### src/rtl/branch_seq_if.sv
// Interface bundling the branch sequencer's handshake, inputs and strobes.
// The master side is the control unit that requests a sequence. The slave
// side is the sequencer, which drives the datapath strobes.
interface branch_seq_if #(
  parameter int CNT_W = 16
);
  logic             start;
  logic             stall;
  logic [31:0]      ir;
  logic             con_out;
  logic             gra;
  logic             r_out;
  logic             con_in;
  logic             pc_out;
  logic             y_in;
  logic             c_out;
  logic             alu_add;
  logic             z_in;
  logic             zlo_out;
  logic             pc_in;
  logic             busy;
  logic             done;
  logic             taken;
  logic             illegal;
  logic [CNT_W-1:0] taken_cnt;

  modport master (
    output start, stall, ir, con_out,
    input  gra, r_out, con_in, pc_out, y_in, c_out, alu_add, z_in, zlo_out,
           pc_in, busy, done, taken, illegal, taken_cnt
  );

  modport slave (
    input  start, stall, ir, con_out,
    output gra, r_out, con_in, pc_out, y_in, c_out, alu_add, z_in, zlo_out,
           pc_in, busy, done, taken, illegal, taken_cnt
  );
endinterface

### src/rtl/branch_seq.sv
// branch_seq: execute-phase sequencer for conditional branches (T3..T6).
// Steps: Ra onto the bus with CON load, PC into Y, PC+C into Z, then Zlow
// into PC only when the latched condition held. Hands back via done/taken.
// Optional feature macro BRANCH_SKIP_EN: a not-taken branch jumps from T4
// straight to FIN, skipping the address computation.
module branch_seq #(
  parameter logic [4:0] OPC_BR = 5'b10010,
  parameter int         CNT_W  = 16
) (
  input  logic         clk,
  input  logic         rst_n,
  branch_seq_if.slave  bus
);

  typedef enum logic [2:0] {
    IDLE = 3'd0,
    T3   = 3'd1,
    T4   = 3'd2,
    T5   = 3'd3,
    T6   = 3'd4,
    FIN  = 3'd5
  } state_t;

  state_t           state_q, state_d;
  logic             con_q;
  logic             illegal_q;
  logic [CNT_W-1:0] cnt_q;

  logic gra_c, r_out_c, con_in_c, pc_out_c, y_in_c, c_out_c;
  logic alu_add_c, z_in_c, zlo_out_c, pc_in_c, done_c, taken_c;
  logic is_br;

  assign is_br = (bus.ir[31:27] == OPC_BR);

  // Next-state and strobe decode; stall freezes the state and gates every strobe.
  always_comb begin
    state_d   = state_q;
    gra_c     = 1'b0;
    r_out_c   = 1'b0;
    con_in_c  = 1'b0;
    pc_out_c  = 1'b0;
    y_in_c    = 1'b0;
    c_out_c   = 1'b0;
    alu_add_c = 1'b0;
    z_in_c    = 1'b0;
    zlo_out_c = 1'b0;
    pc_in_c   = 1'b0;
    done_c    = 1'b0;
    taken_c   = 1'b0;
    case (state_q)
      IDLE: begin
        if (bus.start && is_br) state_d = T3;
      end
      T3: begin
        gra_c    = 1'b1;
        r_out_c  = 1'b1;
        con_in_c = 1'b1;
        state_d  = T4;
      end
      T4: begin
        pc_out_c = 1'b1;
        y_in_c   = 1'b1;
`ifdef BRANCH_SKIP_EN
        state_d  = bus.con_out ? T5 : FIN;
`else
        state_d  = T5;
`endif
      end
      T5: begin
        c_out_c   = 1'b1;
        alu_add_c = 1'b1;
        z_in_c    = 1'b1;
        state_d   = T6;
      end
      T6: begin
        zlo_out_c = 1'b1;
        pc_in_c   = con_q;
        state_d   = FIN;
      end
      FIN: begin
        done_c  = 1'b1;
        taken_c = con_q;
        state_d = IDLE;
      end
      default: state_d = IDLE;
    endcase
    if (bus.stall) begin
      state_d   = state_q;
      gra_c     = 1'b0;
      r_out_c   = 1'b0;
      con_in_c  = 1'b0;
      pc_out_c  = 1'b0;
      y_in_c    = 1'b0;
      c_out_c   = 1'b0;
      alu_add_c = 1'b0;
      z_in_c    = 1'b0;
      zlo_out_c = 1'b0;
      pc_in_c   = 1'b0;
      done_c    = 1'b0;
      taken_c   = 1'b0;
    end
  end

  // State register.
  always_ff @(posedge clk or negedge rst_n) begin
    if (!rst_n) state_q <= IDLE;
    else        state_q <= state_d;
  end

  // Capture CON at the end of T4 so later CON changes cannot alter the decision.
  always_ff @(posedge clk or negedge rst_n) begin
    if (!rst_n)                              con_q <= 1'b0;
    else if (state_q == T4 && !bus.stall)    con_q <= bus.con_out;
  end

  // Flag a non-branch opcode presented to an idle sequencer, one cycle later.
  always_ff @(posedge clk or negedge rst_n) begin
    if (!rst_n) illegal_q <= 1'b0;
    else        illegal_q <= (state_q == IDLE) && bus.start && !bus.stall && !is_br;
  end

  // Saturating taken-branch counter, bumped on the cycle done is issued.
  always_ff @(posedge clk or negedge rst_n) begin
    if (!rst_n)                                 cnt_q <= '0;
    else if (done_c && con_q && (cnt_q != '1))  cnt_q <= cnt_q + CNT_W'(1);
  end

  assign bus.gra       = gra_c;
  assign bus.r_out     = r_out_c;
  assign bus.con_in    = con_in_c;
  assign bus.pc_out    = pc_out_c;
  assign bus.y_in      = y_in_c;
  assign bus.c_out     = c_out_c;
  assign bus.alu_add   = alu_add_c;
  assign bus.z_in      = z_in_c;
  assign bus.zlo_out   = zlo_out_c;
  assign bus.pc_in     = pc_in_c;
  assign bus.done      = done_c;
  assign bus.taken     = taken_c;
  assign bus.busy      = (state_q != IDLE);
  assign bus.illegal   = illegal_q;
  assign bus.taken_cnt = cnt_q;

endmodule

### src/flat_wrapper.sv
// flat-port wrapper written by rule: the top's interface ports become plain ports
module branch_seq_flat 
#(
  parameter logic [4:0] OPC_BR = 5'b10010,
  parameter int         CNT_W  = 16
)
  (clk, rst_n, bus_start, bus_stall, bus_ir, bus_con_out, bus_gra, bus_r_out, bus_con_in, bus_pc_out, bus_y_in, bus_c_out, bus_alu_add, bus_z_in, bus_zlo_out, bus_pc_in, bus_busy, bus_done, bus_taken, bus_illegal, bus_taken_cnt);
  branch_seq_if #(.CNT_W(CNT_W)) bus_i ();
  input  logic clk;
  input  logic rst_n;
  input wire logic [$bits(bus_i.start)-1:0] bus_start;
  input wire logic [$bits(bus_i.stall)-1:0] bus_stall;
  input wire logic [$bits(bus_i.ir)-1:0] bus_ir;
  input wire logic [$bits(bus_i.con_out)-1:0] bus_con_out;
  output wire logic [$bits(bus_i.gra)-1:0] bus_gra;
  output wire logic [$bits(bus_i.r_out)-1:0] bus_r_out;
  output wire logic [$bits(bus_i.con_in)-1:0] bus_con_in;
  output wire logic [$bits(bus_i.pc_out)-1:0] bus_pc_out;
  output wire logic [$bits(bus_i.y_in)-1:0] bus_y_in;
  output wire logic [$bits(bus_i.c_out)-1:0] bus_c_out;
  output wire logic [$bits(bus_i.alu_add)-1:0] bus_alu_add;
  output wire logic [$bits(bus_i.z_in)-1:0] bus_z_in;
  output wire logic [$bits(bus_i.zlo_out)-1:0] bus_zlo_out;
  output wire logic [$bits(bus_i.pc_in)-1:0] bus_pc_in;
  output wire logic [$bits(bus_i.busy)-1:0] bus_busy;
  output wire logic [$bits(bus_i.done)-1:0] bus_done;
  output wire logic [$bits(bus_i.taken)-1:0] bus_taken;
  output wire logic [$bits(bus_i.illegal)-1:0] bus_illegal;
  output wire logic [$bits(bus_i.taken_cnt)-1:0] bus_taken_cnt;
  assign bus_i.start = bus_start;
  assign bus_i.stall = bus_stall;
  assign bus_i.ir = bus_ir;
  assign bus_i.con_out = bus_con_out;
  assign bus_gra = bus_i.gra;
  assign bus_r_out = bus_i.r_out;
  assign bus_con_in = bus_i.con_in;
  assign bus_pc_out = bus_i.pc_out;
  assign bus_y_in = bus_i.y_in;
  assign bus_c_out = bus_i.c_out;
  assign bus_alu_add = bus_i.alu_add;
  assign bus_z_in = bus_i.z_in;
  assign bus_zlo_out = bus_i.zlo_out;
  assign bus_pc_in = bus_i.pc_in;
  assign bus_busy = bus_i.busy;
  assign bus_done = bus_i.done;
  assign bus_taken = bus_i.taken;
  assign bus_illegal = bus_i.illegal;
  assign bus_taken_cnt = bus_i.taken_cnt;
  branch_seq #(.OPC_BR(OPC_BR), .CNT_W(CNT_W)) u_core (.clk(clk), .rst_n(rst_n), .bus(bus_i));
endmodule
### config.mk
export PLATFORM = asap7
export DESIGN_NAME = branch_seq_flat
export DESIGN_NICKNAME = d
export VERILOG_FILES = /design/src/rtl/branch_seq_if.sv /design/src/rtl/branch_seq.sv /design/src/flat_wrapper.sv
export SDC_FILE = /design/constraint.sdc
export NUM_CORES = 1
export LEC_CHECK = 0
export BUFFER_PORTS_ARGS = -buffer_cell BUFx2_ASAP7_75t_R
export CAP_MARGIN = 0
export CORE_ASPECT_RATIO = 1.2
export CORE_MARGIN = 1
export CORE_UTILIZATION = 48
export CORNER = BC
export CTS_CLUSTER_DIAMETER = 10
export DETAILED_ROUTE_END_ITERATION = 10
export PLACE_DENSITY = 0.78
export SLEW_MARGIN = 30
export SYNTH_ARGS = -nofsm -noshare
export SYNTH_HDL_FRONTEND = slang
export SYNTH_SLANG_ARGS = --single-unit
### constraint.sdc
# times in ps, capacitances in fF
create_clock -name clk -period 210 [get_ports clk]
set_clock_uncertainty 20 [all_clocks]
set_input_delay 10.5 -clock clk [delete_from_list [all_inputs] [get_ports clk]]
set_output_delay 10.5 -clock clk [all_outputs]
set_load 0.5 [all_outputs]
==> results.cfg, run 1 <==
[run_status]
status = finished clean

[final_layout]
num-nets-final = 257
final_util_pct = 71.6
area_growth_pct = 42.0
multi_input_area_um2 = 8.19
filler_cell_count = 183
layout-drive-gt1-share_pct = 41.6
seqCellArea_um2 = 7.96
antenna_cells = 0
fin_cells = 267

[routing]
drt_iter0_drc = 15
m2_length_um = 111
ant_nets = 0
dr.pass1.iters = 5
num_vias = 1473
drcViolationCount = 0
vias_per_cell = 5.52
route.m4.wl_um = 42
routed_wl_um = 372
post_drt_wl_per_cell_um = 1.39
wl_m3_um = 202

[sta]
whs_ps = 2.88
rsz0062_at_grt = no
finalSetupViolations = 0
relSlewSlack_pct = 78.2
post-route-period-util_pct = 97.2
hold_viol_final = 0
setup_tns_ps = 0
fin_ws_ps = 5.93
max_freq_ghz = 4.90
min_period_ps = 204
drv_slew = 0
tightest_slew_ps = 69.9

[power]
power_leakage_nw = 14.7
p_clk_share_pct = 15.1
power.density_nw_per_um2 = 25200
p_sw_w = 0.000239
p_int_w = 0.000413
p_comb_share_pct = 52.3
ir_worst_vdd_v = 0.00887
p_seq_share_pct = 32.7
switching_share_pct = 36.6

[yosys]
netlist_instances = 130
synth_common_cells = INVx1 (27), DFFASRHQNx1 (21), XNOR2x1 (12), AND3x1 (9), OR5x1 (8)
netlist.area_leader.share_pct = 43.8
ys_seq_elements = 21
yosysMostFrequentCell = INVx1
yosys-top-cells-area = DFFASRHQNx1 (44%), XNOR2x1 (12%), INVx1 (6.5%)
async_flop_share_pct = 100
netlist_area_um2 = 18.2
ys_dominant_reg_cell = DFFASRHQNx1
yosysSeqAreaShare_pct = 43.8
ys_types = 29
syn_avg_cell_area_um2 = 0.140
synth_area_leader_cell = DFFASRHQNx1
yosys_warnings = 1

[floorplan]
initial_core_util_pct = 50.4
die_x_um = 7.62
fp.coreArea_um2 = 36.0
row_count = 24
dieHeight_um = 8.74
die-area_um2 = 66.6
top_level_ports = 67

[clocking]
h-tree-depth = 1
numCtsBuffers = 3
clock_sinks = 21
clkTransAtPathRegs_ps = 27
cts_tree = built
clock_latency_ps = 35
ctsRootBufferMaster = BUFx2
clk_path_buf_depth = 2

[worst_setup_path]
critPathMaxFanout = 9
worstSetupEndpointType = output port
start_kind = flip-flop
arrival_ps = 174
worstPathRequired_ps = 180
critical_path_class = reg2out

[job]
maxCapViolCount = 0

[place]
dp_hpwl_um = 289
post-place-ws_ps = 0.664
io_buffers = 39
place.gp.congestion = 0.544
dp.cells = 244

[global_routing]
grt_overflow_total = 0
first_global_vias = 1488
grt.total_usage_pct = 7.20
grt_pass1_wl_um = 634
grt_max_degree = 22

[min_path]
min_path_type = in2reg
==> critical path, stage by stage (launching register included) <==
cell,delay (ps)
DFFASRHQNx1,49
INVx2,10
OR5x2,48
INVx4,14
BUFx2,16
==> routing by layer <==
| metal | share of wire (%) | GRT usage (%) |
|---|---|---|
| M4 | 11 | 3.09 |
| M5 | 4.3 | 2.66 |
| M7 | 0 | 0 |
| M3 | 54 | 15.7 |
| M6 | 0 | 0 |
| M2 | 30 | 13.5 |
==> logic make-up (layout without fill, tap and decap cells) <==
group	count (synthesis)	after routing	synth area share, %
AO/OA/AOI/OAI	10	10	5.85
XOR/XNOR	13	13	12.4
buffers and inverters	37	106	11.0
flip-flops	21	21	43.8
other	1	21	0.241
AND/OR/NAND/NOR	48	48	26.7
==> power by group through the flow <==
stage                     registers [W]  logic, W  clock network (W)
after global routing           0.000215  0.000358           0.000104
after detailed placement       0.000217  0.000322                  0
final                          0.000213  0.000341          0.0000982
after floorplan                0.000233  0.000202                  0
after global placement         0.000216  0.000317                  0
after CTS                      0.000213  0.000339          0.0000993
==> sequential cells by signal (all words and copies together) (netlist names) <==
name,cells
u_core.con_q,1
u_core.bus.taken_cnt,16
u_core.bus.illegal,1
u_core.state_q,3
==> final timing paths <==
kind | to | slack [ps] | startpoint | depth (start not counted)
setup reg to reg | u_core.bus.taken_cnt[10] | 6 | u_core.state_q[1] | 5
setup / recovery | bus_taken | 6 | u_core.state_q[1] | 4
hold reg to reg | u_core.bus.taken_cnt[15] | 21 | u_core.bus.taken_cnt[15] | 1
hold / removal | u_core.con_q | 3 | bus_con_out | 5
max in group asynchronous | u_core.bus.illegal | 146 | rst_n | 5
min in group asynchronous | u_core.bus.taken_cnt[8] | 5 | rst_n | 5
==> metrics by stage <==
| stage | area [um2] | total power (W) |
|---|---|---|
| 2_1_floorplan | 19.1 | 0.000435 |
| 3_3_place_gp | 23.9 | 0.000534 |
| 3_5_place_dp | 23.9 | 0.000539 |
| 4_1_cts | 25.6 | 0.000651 |
| 5_1_grt | 25.8 | 0.000677 |
| 6_report | 25.8 | 0.000652 |
==> cell usage in the layout, fill, tap and decap left out <==
master       Yosys  final
NAND2x1          1      1
AOI21x1          1      1
BUFx12           0      1
NOR3x1           2      2
OR3x1            2      2
OA21x2           1      1
INVx4            1      1
AND3x1           9      9
OR4x1            7      7
OR3x2            1      1
AND4x1           4      4
AND2x2           2      2
OR2x2            1      1
BUFx2            6     59
BUFx3            1     17
XNOR2x1         12     12
OR4x2            3      3
OA211x2          1      1
OR5x1            8      7
AND3x2           1      1
INVx1           27     27
TIEHIx1          1     21
AO21x1           4      4
AO22x1           2      2
INVx2            1      1
DFFASRHQNx1     21     21
OR5x2            0      1
NOR2x1           7      7
OAI21x1          1      1
XNOR2x2          1      1
==> final cells by class <==
type                    instances  area share, %
clock buffers                   4           1.75
inverters                      29           5.14
multi-input cells              71           31.7
flip-flops and latches         21           30.8
well taps                      48           5.42
tie cells                      21           3.56
repair buffers                 73           21.6
==> what timing repair did <==
| action | 4_1_cts | 5_1_grt |
|---|---|---|
| pin swaps | 1 | 1 |
| hold buffers | 17 | 0 |
| resized for setup | 1 | 0 |
| setup endpoints to repair | 6 | 1 |
| setup buffers | 0 | 2 |
| endpoints found under the hold margin | 26 | 0 |
Power figures use the tool's default switching activity.
==> run 2, diff against run 1 <==
--- a/config.mk
+++ b/config.mk
@@ -8,12 +8,12 @@
 export BUFFER_PORTS_ARGS = -buffer_cell BUFx2_ASAP7_75t_R
 export CAP_MARGIN = 0
 export CORE_ASPECT_RATIO = 1.2
-export CORE_MARGIN = 1
-export CORE_UTILIZATION = 48
+export CORE_MARGIN = 0.5
+export CORE_UTILIZATION = 45
 export CORNER = BC
 export CTS_CLUSTER_DIAMETER = 10
 export DETAILED_ROUTE_END_ITERATION = 10
-export PLACE_DENSITY = 0.78
+export PLACE_DENSITY = 0.74
 export SLEW_MARGIN = 30
 export SYNTH_ARGS = -nofsm -noshare
 export SYNTH_HDL_FRONTEND = slang
==> run 2 against run 1 <==
Hold slack worse by 0.55 ps. Final cell count is 0.37% higher. Power is 4.6% lower. Core utilization is 5.3 points lower. First-iteration DRC count is 13% lower. Non-clock buffer count is 1 lower. Highest routed layer unchanged.
==> results.cfg, run 2 (same netlist as run 1, synthesis figures left out) <==
[routing]
ant_nets = 0
num_vias = 1480
drcViolationCount = 0
drt_iter0_drc = 13
vias_per_cell = 5.52
m2_length_um = 107
routed_wl_um = 348
route.m4.wl_um = 29
wl_m3_um = 191
post_drt_wl_per_cell_um = 1.30
dr.pass1.iters = 3

[power]
ir_worst_vdd_v = 0.0101
power_leakage_nw = 14.6
finalPower_w = 0.000622
power.density_nw_per_um2 = 24300

[final_layout]
final_cell_mix = BUFx2 (59), INVx1 (27), DFFASRHQNx1 (21), TIEHIx1 (21), BUFx3 (17)
antenna_cells = 0
area_growth_pct = 41.1
layout-drive-gt1-share_pct = 41.3
final_common_cell = BUFx2
largest_register_ffs = 16
num-nets-final = 256
final_util_pct = 66.4

[sta]
post-route-period-util_pct = 97.7
hold_viol_final = 0
max_freq_ghz = 4.87
relSlewSlack_pct = 79.2
drv_slew = 0
min_period_ps = 205
finalSetupViolations = 0
tightest_slew_ps = 66.4

[global_routing]
grt_max_degree = 22
grt_overflow_total = 0
first_global_vias = 1464
grt.total_usage_pct = 8.68
grt_pass1_wl_um = 586

[worst_setup_path]
r2r_slack_ps = 5
critPathMaxFanout = 6
start_kind = flip-flop
worstSetupEndpointType = flip-flop
worstPathRequired_ps = 213
critical_path_class = reg2reg
arrival_ps = 208

[clocking]
clkTransAtPathRegs_ps = 25
clock_latency_ps = 34
numCtsBuffers = 3
ctsRootBufferMaster = BUFx2
cts_tree = built
clk_path_buf_depth = 2
h-tree-depth = 1
clock_sinks = 21

[place]
place.gp.congestion = 0.525
dp_hpwl_um = 273
io_buffers = 39

[floorplan]
dieHeight_um = 7.96
initial_core_util_pct = 47.1
top_level_ports = 67
fp.coreArea_um2 = 38.6
die-area_um2 = 54.2
die_x_um = 6.80
row_count = 25

[job]
maxCapViolCount = 0

[min_path]
min_path_type = in2reg

[run_status]
status = finished clean
[run 2: cell types whose count changed in the layout (fill, tap and decap cells not counted), sizes merged]
cell  previous run  this run
BUF             77        76
[run 2: worst max-delay path, cell delays in order, from the launching register on]
cell and delay [ps]:
DFFASRHQNx1 49, INVx2 10, OR5x2 50, BUFx3 19, OR5x1 35, XNOR2x1 10
[run 2: where the power goes]
| group | internal (W) | switching (W) | total [W] | leakage (nW) |
|---|---|---|---|---|
| sequential | 0.000187 | 0.0000265 | 0.000213 | 2.53 |
| clock | 0.0000255 | 0.0000445 | 0.0000700 | 0.174 |
| combinational | 0.000174 | 0.000165 | 0.000339 | 11.9 |
| total | 0.000387 | 0.000236 | 0.000622 | 14.6 |
[run 2: routing by layer]
metal	global-route usage (%)	up-vias	part of all wire, %
M7	0	-	0
M6	0	0	0
M5	4.00	0	5.5
M4	1.22	21	8.3
M3	19.6	93	55
M2	17.1	800	31
M1	-	566	-
[run 2: metrics by stage]
stage                     setup WS (ps)  cells  hold slack (ps)  TNS, ps  area [um2]
final                              4.76    268             2.33        0        25.6
after CTS                          2.16    265            0.434        0        25.4
after detailed placement           1.09    245            0.655        0        23.9
after global routing             -0.439    268             1.70   -0.439        25.6
after global placement             1.74    245             1.27        0        23.9
after floorplan                    7.04    150            -26.4        0        19.1
[run 2: worst paths after layout]
kind	cells past startpoint	endpoint	start
worst max-delay path	5	u_core.bus.taken_cnt[10]	u_core.state_q[1]
worst min-delay path	5	u_core.con_q	bus_con_out
worst max register to register	5	u_core.bus.taken_cnt[10]	u_core.state_q[1]
worst min register to register	1	u_core.bus.taken_cnt[15]	u_core.bus.taken_cnt[15]
max in group asynchronous	5	u_core.bus.illegal	rst_n
min in group asynchronous	5	u_core.bus.taken_cnt[7]	rst_n
[run 2: repair_timing]
action / 4_1_cts / 5_1_grt
pin swaps: 1 / 1
resized for setup: 1 / 0
cloned: 0 / 0
hold endpoints to repair: 26 / 0
endpoints found under the setup margin: 5 / 1
setup buffers: 0 / 3
hold buffers: 16 / 0
[run 2: area by class of cell]
type                            instances  area [um2]
Fill cell                             225        13.0
Inverter                               29        1.33
Timing Repair Buffer                   72        5.50
Multi-Input combinational cell         71        8.19
Sequential cell                        21        7.96
Clock buffer                            4       0.292
Tap cell                               50        1.46
Tie cell                               21       0.919
==> run 3, diff against run 2 <==
--- a/config.mk
+++ b/config.mk
@@ -6,8 +6,7 @@
 export NUM_CORES = 1
 export LEC_CHECK = 0
 export BUFFER_PORTS_ARGS = -buffer_cell BUFx2_ASAP7_75t_R
-export CAP_MARGIN = 0
-export CORE_ASPECT_RATIO = 1.2
+export CAP_MARGIN = 20
 export CORE_MARGIN = 0.5
 export CORE_UTILIZATION = 45
 export CORNER = BC
==> run 3 against run 2 <==
Critical path depth stayed put. Sequential power is essentially flat. Hold slack worse by 1.4 ps. Clock power up 2.9%. Non-clock buffer count is the same. Global-route usage is 0.80 points higher. Combinational power barely moved. Power rose by 0.19%. First-iteration DRC count down 7.7%. Critical endpoint is now u_core.bus.taken_cnt[11]. Largest power group unchanged. Highest routed layer unchanged.
==> results.cfg, run 3 (same netlist as run 1, synthesis figures left out) <==
[sta]
fin_ws_ps = 2.34
hold_viol_final = 0
finalSetupViolations = 0
min_period_ps = 208
max_freq_ghz = 4.82
drv_slew = 0
tightest_slew_ps = 68.5
post-route-period-util_pct = 98.9
relSlewSlack_pct = 78.6

[floorplan]
row_count = 23
top_level_ports = 67
die_x_um = 7.36
die-area_um2 = 54.1
fp.coreArea_um2 = 38.9
dieHeight_um = 7.36
initial_core_util_pct = 46.7

[min_path]
min_to = u_core.con_q
worstHoldStart = bus_con_out
min_delay_path_depth = 5
min_path_type = in2reg

[routing]
m2_length_um = 119
ant_nets = 0
drt_iter0_drc = 12
route.m4.wl_um = 20
vias_per_cell = 5.60
post_drt_wl_per_cell_um = 1.42
dr.pass1.iters = 2
num_vias = 1479
drcViolationCount = 0
routed_wl_um = 376
wl_m3_um = 210

[final_layout]
area_growth_pct = 40.4
layout-drive-gt1-share_pct = 41.3
num-nets-final = 256
largest_register_ffs = 16
antenna_cells = 0
final_cell_mix = BUFx2 (59), INVx1 (27), DFFASRHQNx1 (21), TIEHIx1 (21), BUFx3 (17)
final_common_cell = BUFx2
fin_cells = 264

[clocking]
ctsRootBufferMaster = BUFx2
clock_latency_ps = 34
h-tree-depth = 1
clk_path_buf_depth = 2
clkTransAtPathRegs_ps = 26
cts_tree = built
numCtsBuffers = 3
clock_sinks = 21

[job]
maxCapViolCount = 0

[place]
io_buffers = 39
dp.cells = 240
place.gp.congestion = 0.517
dp_hpwl_um = 277
post-place-ws_ps = 1.02

[global_routing]
grt_overflow_total = 0
grt.total_usage_pct = 9.48
grt_pass1_wl_um = 618
grt_max_degree = 22
first_global_vias = 1517

[worst_setup_path]
worstSetupEndpointType = flip-flop
r2r_cells = 5
worstPathRequired_ps = 215
crit_chain = INVx2 > OR5x2 > BUFx3 > OR5x1 > XNOR2x2
r2r_slack_ps = 2
critPathMaxFanout = 6
crit_family = simple AND/OR/NAND/NOR gates
arrival_ps = 212
r2r_end = u_core.bus.taken_cnt[11]
critical_path_class = reg2reg
max_stage_delay_ps = 51
r2r_start = u_core.state_q[1]
cp_num_buf_inv = 2
slowest_stage = DFFASRHQNx1
start_kind = flip-flop

[power]
ir_worst_vdd_v = 0.00656
power_leakage_nw = 14.6
power.density_nw_per_um2 = 24400

[run_status]
status = finished clean
-- run 3: worst max path at each step --
stage | from | endpoint | slack (ps) | cells past startpoint
2_1_floorplan | u_core.state_q[1] | u_core.bus.taken_cnt[5] | 7 | 6
3_3_place_gp | u_core.state_q[1] | u_core.bus.taken_cnt[7] | 2 | 5
3_5_place_dp | u_core.state_q[1] | u_core.bus.taken_cnt[5] | 1 | 5
4_1_cts | u_core.state_q[1] | bus_taken | 2 | 4
5_1_grt | u_core.state_q[1] | bus_taken | -0.07 | 4
6_report | u_core.state_q[1] | u_core.bus.taken_cnt[11] | 2 | 5
-- run 3: tightest hold or removal path, stage by stage --
cell and delay (ps):
BUFx2 10, BUFx2 12, BUFx2 12, AO21x1 13
BUFx2 12
-- run 3: where the power goes --
group	switching, W	leakage, nW	internal, W
clock	0.0000465	0.174	0.0000256
sequential	0.0000275	2.53	0.000187
combinational	0.000165	11.9	0.000172
-- run 3: routing by layer --
metal / up-vias / share of wire [%] / global-route usage [%]
M4: 24 / 5.3 / 0.814
M3: 86 / 56 / 22.5
M5: 0 / 6.6 / 5.01
M2: 803 / 32 / 17.5
M6: 0 / 0 / 0
M1: 566 / - / -
M7: - / 0 / 0
-- run 3: final cells by class --
class	instances	area [um2]
flip-flops and latches	21	7.96
tie cells	21	0.919
well taps	46	1.34
repair buffers	72	5.50
multi-input cells	71	8.19
clock buffers	4	0.292
fillers	221	13.4
inverters	29	1.33
-- run 3: stage by stage --
| step | total power (W) | setup TNS, ps | instance area, um2 | utilization (%) | hold slack, ps |
|---|---|---|---|---|---|
| 3_3_place_gp | 0.000528 | 0 | 23.7 | 60.9 | 1.29 |
| 5_1_grt | 0.000645 | -0.0866 | 25.5 | 65.6 | 0.503 |
| 3_5_place_dp | 0.000535 | 0 | 23.7 | 60.9 | 1.19 |
| 6_report | 0.000623 | 0 | 25.5 | 65.6 | 0.941 |
| 2_1_floorplan | 0.000435 | 0 | 19.1 | - | -26.4 |
| 4_1_cts | 0.000620 | 0 | 25.3 | 64.9 | 0.971 |
-- run 3: what timing repair did --
action,4_1_cts,5_1_grt
setup endpoints to repair,7,1
resized for setup,1,1
pin swaps,1,1
endpoints found under the hold margin,26,0
hold buffers,17,0
setup buffers,0,3
